==> config.mk <==
export PLATFORM = ihp-sg13g2
export DESIGN_NAME = gate_activation
export DESIGN_NICKNAME = d
export VERILOG_FILES = /design/src/rtl/gate_activation.sv
export SDC_FILE = /design/constraint.sdc
export NUM_CORES = 2
export LEC_CHECK = 0
export BUFFER_PORTS_ARGS = -buffer_cell sg13g2_buf_2
export CAP_MARGIN = 30
export CORE_ASPECT_RATIO = 0.5
export CORE_UTILIZATION = 56
export DETAILED_ROUTE_END_ITERATION = 12
export PLACE_DENSITY = 0.82
export SLEW_MARGIN = 20
export SYNTH_ARGS = -nofsm -noshare
export SYNTH_HDL_FRONTEND = slang
export SYNTH_SLANG_ARGS = --single-unit
==> constraint.sdc <==
create_clock -name clock -period 2.7 [get_ports clock]
set_input_delay 0.135 -clock clock [delete_from_list [all_inputs] [get_ports clock]]
set_output_delay 0.135 -clock clock [all_outputs]
set_load 0.02 [all_outputs]
==> src/rtl/gate_activation.sv <==
// rtl/gate_activation.sv - element-serial sigmoid/tanh activation stage for the LSTM gate vector
//
// Captures a HIDDEN_SZ-element signed Q(QN).(QM) vector on each rising edge of
// dataReady_gate. Each element passes through a shift-only piecewise-linear
// sigmoid, or tanh when enabled, at one element per clock.
// Optional feature macro: GATE_ACT_TANH_EN adds the tanhSel port and the tanh path.
//
// Ports:
//   clock          in   sole clock, rising edge
//   reset          in   synchronous, active-high
//   gateOutput     in   packed input vector, element k at [k*BITWIDTH +: BITWIDTH]
//   dataReady_gate in   level; a rising edge presents a new vector
//   tanhSel        in   (GATE_ACT_TANH_EN only) 1 = tanh, 0 = sigmoid, sampled at capture
//   actOutput      out  packed activated vector, same packing as gateOutput
//   dataReady_act  out  high while actOutput holds a complete result
//   busy           out  high from capture until the last element is written
module gate_activation #(
   parameter  int HIDDEN_SZ      = 32,
   parameter  int QN             = 6,
   parameter  int QM             = 11,
   localparam int BITWIDTH       = QN + QM + 1,
   localparam int LAYER_BITWIDTH = BITWIDTH * HIDDEN_SZ
) (
   input  logic                      clock,
   input  logic                      reset,
   input  logic [LAYER_BITWIDTH-1:0] gateOutput,
   input  logic                      dataReady_gate,
`ifdef GATE_ACT_TANH_EN
   input  logic                      tanhSel,
`endif
   output logic [LAYER_BITWIDTH-1:0] actOutput,
   output logic                      dataReady_act,
   output logic                      busy
);

   localparam int IDXW = (HIDDEN_SZ > 1) ? $clog2(HIDDEN_SZ) : 1;
   localparam logic [IDXW-1:0] LAST_IDX = IDXW'(HIDDEN_SZ - 1);

   // Fixed-point constants and segment boundaries, all scaled by 2^QM.
   localparam logic [BITWIDTH-1:0] ONE     = BITWIDTH'(1 << QM);        // 1.0
   localparam logic [BITWIDTH-1:0] HALF    = BITWIDTH'(1 << (QM - 1));  // 0.5
   localparam logic [BITWIDTH-1:0] K_0625  = BITWIDTH'(5 << (QM - 3));  // 0.625
   localparam logic [BITWIDTH-1:0] K_08438 = BITWIDTH'(27 << (QM - 5)); // 0.84375
   localparam logic [BITWIDTH-1:0] B_2375  = BITWIDTH'(19 << (QM - 3)); // 2.375
   localparam logic [BITWIDTH-1:0] B_5     = BITWIDTH'(5 << QM);        // 5.0
   localparam logic [BITWIDTH-1:0] MAX_POS = {1'b0, {(BITWIDTH-1){1'b1}}};
   localparam logic [BITWIDTH-1:0] MIN_NEG = {1'b1, {(BITWIDTH-1){1'b0}}};

   typedef enum logic [1:0] {
      IDLE  = 2'd0,
      RUN   = 2'd1,
      DRAIN = 2'd2
   } state_t;

   state_t                    state_q;
   logic                      prev_q;
   logic [LAYER_BITWIDTH-1:0] vec_q;
   logic [IDXW-1:0]           idx_q;
   logic                      drain_q;
`ifdef GATE_ACT_TANH_EN
   logic                      tanh_q;
`endif

   // Issue register: element selected from the latched vector (doubled for tanh).
   logic                      iss_vld_q;
   logic [BITWIDTH-1:0]       iss_x_q;
   logic [IDXW-1:0]           iss_idx_q;

   // Stage 1: sign, magnitude and segment.
   logic                      s1_vld_q;
   logic                      s1_neg_q;
   logic [BITWIDTH-1:0]       s1_abs_q;
   logic [1:0]                s1_seg_q;
   logic [IDXW-1:0]           s1_idx_q;

   logic [LAYER_BITWIDTH-1:0] act_q;
   logic                      rdy_q;
   logic                      busy_q;

   logic [BITWIDTH-1:0]       elem_d;
   logic [BITWIDTH-1:0]       x_sel_d;
   logic [BITWIDTH-1:0]       abs_d;
   logic [1:0]                seg_d;
   logic [BITWIDTH-1:0]       y_d;
`ifdef GATE_ACT_TANH_EN
   logic [BITWIDTH:0]         dbl_d;
`endif

   // Element select, with saturating 2x for the tanh identity tanh(x) = 2*sig(2x) - 1.
   always_comb begin
      elem_d  = vec_q[int'(idx_q)*BITWIDTH +: BITWIDTH];
      x_sel_d = elem_d;
`ifdef GATE_ACT_TANH_EN
      dbl_d = {elem_d[BITWIDTH-1], elem_d} << 1;
      if (tanh_q) begin
         if (dbl_d[BITWIDTH] != dbl_d[BITWIDTH-1]) begin
            x_sel_d = dbl_d[BITWIDTH] ? MIN_NEG : MAX_POS;
         end else begin
            x_sel_d = dbl_d[BITWIDTH-1:0];
         end
      end
`endif
   end

   // Magnitude (most-negative clamps to MAX_POS) and segment of the issued element.
   always_comb begin
      abs_d = iss_x_q;
      if (iss_x_q[BITWIDTH-1]) begin
         abs_d = (iss_x_q == MIN_NEG) ? MAX_POS : (~iss_x_q + 1'b1);
      end
      if (abs_d < ONE) begin
         seg_d = 2'd0;
      end else if (abs_d < B_2375) begin
         seg_d = 2'd1;
      end else if (abs_d < B_5) begin
         seg_d = 2'd2;
      end else begin
         seg_d = 2'd3;
      end
   end

   // Piecewise-linear sigmoid on |x|, mirrored for negative inputs.
   always_comb begin
      case (s1_seg_q)
         2'd0:    y_d = (s1_abs_q >> 2) + HALF;
         2'd1:    y_d = (s1_abs_q >> 3) + K_0625;
         2'd2:    y_d = (s1_abs_q >> 5) + K_08438;
         default: y_d = ONE;
      endcase
      if (s1_neg_q) begin
         y_d = ONE - y_d;
      end
`ifdef GATE_ACT_TANH_EN
      if (tanh_q) begin
         y_d = (y_d << 1) - ONE;
      end
`endif
   end

   always_ff @(posedge clock) begin
      if (reset) begin
         state_q   <= IDLE;
         prev_q    <= 1'b0;
         vec_q     <= '0;
         idx_q     <= '0;
         drain_q   <= 1'b0;
`ifdef GATE_ACT_TANH_EN
         tanh_q    <= 1'b0;
`endif
         iss_vld_q <= 1'b0;
         iss_x_q   <= '0;
         iss_idx_q <= '0;
         s1_vld_q  <= 1'b0;
         s1_neg_q  <= 1'b0;
         s1_abs_q  <= '0;
         s1_seg_q  <= '0;
         s1_idx_q  <= '0;
         act_q     <= '0;
         rdy_q     <= 1'b0;
         busy_q    <= 1'b0;
      end else begin
         prev_q    <= dataReady_gate;
         iss_vld_q <= 1'b0;

         s1_vld_q  <= iss_vld_q;
         s1_neg_q  <= iss_x_q[BITWIDTH-1];
         s1_abs_q  <= abs_d;
         s1_seg_q  <= seg_d;
         s1_idx_q  <= iss_idx_q;

         if (s1_vld_q) begin
            act_q[int'(s1_idx_q)*BITWIDTH +: BITWIDTH] <= y_d;
         end

         case (state_q)
            IDLE: begin
               if (dataReady_gate && !prev_q) begin
                  vec_q   <= gateOutput;
`ifdef GATE_ACT_TANH_EN
                  tanh_q  <= tanhSel;
`endif
                  idx_q   <= '0;
                  rdy_q   <= 1'b0;
                  busy_q  <= 1'b1;
                  state_q <= RUN;
               end
            end
            RUN: begin
               iss_vld_q <= 1'b1;
               iss_x_q   <= x_sel_d;
               iss_idx_q <= idx_q;
               idx_q     <= idx_q + 1'b1;
               if (idx_q == LAST_IDX) begin
                  drain_q <= 1'b0;
                  state_q <= DRAIN;
               end
            end
            DRAIN: begin
               // Two cycles let the last element clear stage 1 and stage 2.
               if (drain_q) begin
                  rdy_q   <= 1'b1;
                  busy_q  <= 1'b0;
                  state_q <= IDLE;
               end else begin
                  drain_q <= 1'b1;
               end
            end
            default: state_q <= IDLE;
         endcase
      end
   end

   assign actOutput     = act_q;
   assign dataReady_act = rdy_q;
   assign busy          = busy_q;

endmodule

==> results.txt <==
Outcome = complete, but fails checks
Failing checks = max-fanout violations
Vias in the first global route = 59200
Clock insertion delay at the later pin of the skew report = 440 ps
First-pass GRT wire length = 525000 um
Worst hold path type = in2reg
Detailed placer's ending HPWL = 260000 um
Largest net degree at the start of global routing = 17
Place WS = -84.3 ps
Via count = 64300
Worst path arrival time = 2970 ps
Tap Count = 0
PwrDens = 327 nW/um2
Fillcell total = 6990
Static Leak = 3.92 uW
CTS clk-pin slew, worst paths = 30 ps
Syn avg cell area = 17.3 um2
Post-synth design cell area = 106000 um2
Post-route ant nets = 0
Tot GR Track Use = 21.2%
CTS tree = built
CORE AREA = 188000 um2
Endpoints failing hold = 0
Vias per std cell = 6.80
Hold_sp = gateOutput[281]
1st-iter DRT viols = 7317
Chip width = 651 um
Top FF cell, synth = dfrbpq_1
Placer congestion estimate = 0.613
CTS root buf = buf_16
H-tree depth = 5
Synth unique cells = 42
Total Routed Length = 385000 um
Peak supply drop = 11.6 mV
Max-cap violations = 0
Critical path fanouts, max = 6
Synth Register Bits = 1211
WS Path Type = reg2reg
Clk_skew = 28.8 ps
Cell Rows = 81
Worst slew pin tran = 636 ps
Worst R2R Start = s1_seg_q[0]
Min Clock Period, post-route = 2660 ps
Startpoint types = flip-flop
Effective utilization at floorplan = 56.3%
Slew HR = 74.6%
DRT Pass-1 Iters = 5
Sequential cell area = 59300 um2
Post-layout net count = 10000
Worst Setup End Kind = flip-flop
Die Y = 343 um
Max Slew Vio Count = 0
Crit path required time = 3000 ps
Placed Cells = 8638
TritonCTS Buffers = 201
Fin crit share = 98.7%
Synth Instances = 6117
# IOs = 1157
Initial antenna violation count = 5
Area occupied by multi-input gates = 40800 um2
Achievable Freq = 0.375 GHz
CTS sink cnt = 1211
Critical path origin = s1_seg_q[0]
Die Footprint = 223000 um2
Layout area overhead = 37.0%
Max Buffers Root-to-Sink = 4
Remaining DRCs = 0
Pins over their fanout limit = 1
Syn. warnings = 1
Seq/Total Area, Yosys = 55.9%
# port buffers = 1156
Worst setup margin = 35.7 ps
Setup TNS = 0 ps
Post-Layout Cell Count = 9452
Wire per inst = 40.8 um
Setup violators final = 0
Layout cell share with drive strength beyond 1 = 16.1%
Total gr overflow = 0
-- per-stage QoR --
stage / hold slack, ps / utilization (%) / power [uW] / area, um2
after floorplan: 225 / - / 27900 / 115000
after global placement: 254 / 67.0 / 29000 / 126000
after detailed placement: 260 / 67.0 / 29100 / 126000
after CTS: 105 / 77.0 / 46500 / 145000
after global routing: 172 / 77.2 / 48200 / 145000
final: 261 / 77.2 / 47500 / 145000
-- cell families (layout without fill, tap and decap cells) --
group,after synthesis,count (layout),synth area share [%]
AO/OA/AOI/OAI,1602,1602,14.0
XOR/XNOR,28,28,0.383
buffers and inverters,723,2842,5.69
flip-flops,1211,1211,55.9
multiplexers,220,220,6.94
other,1,1217,0.00684
AND/OR/NAND/NOR,2332,2332,17.1
-- sequential cells by signal, indices dropped and copies added, names as in the netlist --
signal         flops
s1_abs_q          15
iss_idx_q          5
s1_seg_q           2
s1_idx_q           5
s1_vld_q           1
busy               1
drain_q            1
prev_q             1
state_q            2
s1_neg_q           1
vec_q            576
iss_vld_q          1
idx_q              5
actOutput        576
dataReady_act      1
iss_x_q           18
-- synthesized netlist by cell type (31+ instances only) --
master / n / share of area (%)
a21oi_1: 1028 / 8.8
a22oi_1: 37 / 0.38
and2_1: 53 / 0.45
buf_1: 552 / 3.8
buf_2: 72 / 0.62
buf_4: 31 / 0.42
dfrbpq_1: 1211 / 56
inv_1: 42 / 0.22
mux2_1: 49 / 0.84
mux4_1: 169 / 6.1
nand2_1: 1512 / 10
nand2b_1: 32 / 0.27
nand3_1: 124 / 1.1
nand4_1: 38 / 0.39
nor2_1: 361 / 2.5
nor2b_1: 44 / 0.38
nor3_1: 86 / 0.74
o21ai_1: 478 / 4.1
-- report_power, final --
part	internal, uW	switching [uW]
clock	11300	6190
combinational	1860	2760
sequential	25000	302
total	38200	9260
-- cells in the final DEF, fill, tap and decap left out, types with 3 or more instances in the layout --
master         Yosys  layout
nand2b_1          32      32
dlygate4sd3_1      0     578
and3_1            17      17
buf_8             19      16
o21ai_1          478     478
or2_1             12      12
nor3_1            86      86
nand3b_1           8       8
a21oi_2           13      13
antennanp          0       6
nor2b_2            2       3
nor2b_1           44      43
mux4_1           169     169
and2_1            53      53
nor2_1           361     361
mux2_1            49      49
buf_16             5     210
or3_1              3       3
nand4_1           38      38
inv_1             42      42
and4_1            11      11
or4_1              7       7
a22oi_1           37      37
buf_2             72    1245
nand2_1         1512    1512
buf_4             31      20
xnor2_1           16      16
xor2_1            12      12
nor2_2             3       3
a21o_1            25      24
buf_1            552     729
nand3_1          124     124
nor4_1            13      12
tiehi              1    1211
a21oi_1         1028    1028
dfrbpq_1        1211    1210
a221oi_1          21      21
-- routing by layer --
metal,vias to the layer above,share of wire (%),wire (um),GRT usage [%]
Metal2,30600,46,176000,52.4
Metal1,27300,-,-,-
Metal4,219,19,73500,9.51
Metal3,6175,35,134000,26.2
Metal5,-,0.46,1760,0.0980
-- what timing repair did --
| action | 4_1_cts | 5_1_grt |
|---|---|---|
| pin swaps | 2 | 14 |
| hold buffers | 578 | 0 |
| endpoints found under the setup margin | 17 | 234 |
| endpoints found under the hold margin | 579 | 0 |
| setup buffers | 2 | 19 |
| gates resized for setup | 1 | 11 |
-- critical path, stage by stage (launching register included) --
cell	delay, ps
dfrbpq_1	260
buf_1	160
buf_1	120
a21o_1	110
and4_1	210
and4_2	250
a21o_1	190
a221oi_1	200
buf_1	120
o21ai_1	160
nand3_1	150
a22oi_1	190
buf_2	180
buf_2	170
a21oi_2	70
-- path summary, 6_finish.rpt --
check | to | slack, ps | depth (start not counted)
min reg2reg | s1_vld_q | 260 | 1
max reg2reg | actOutput[436] | 40 | 14
min | vec_q[281] | 260 | 4
max | actOutput[436] | 40 | 14
-- final cells by class --
cell class / instances / share of cell area (%)
flip-flops and latches: 1211 / 40.8
multi-input cells: 4182 / 28.0
repair buffers: 2588 / 18.4
clock buffers: 210 / 6.55
tie cells: 1211 / 6.05
inverters: 44 / 0.172
diodes: 6 / 0.0225
No activity file was read; power rests on OpenSTA's default activity.
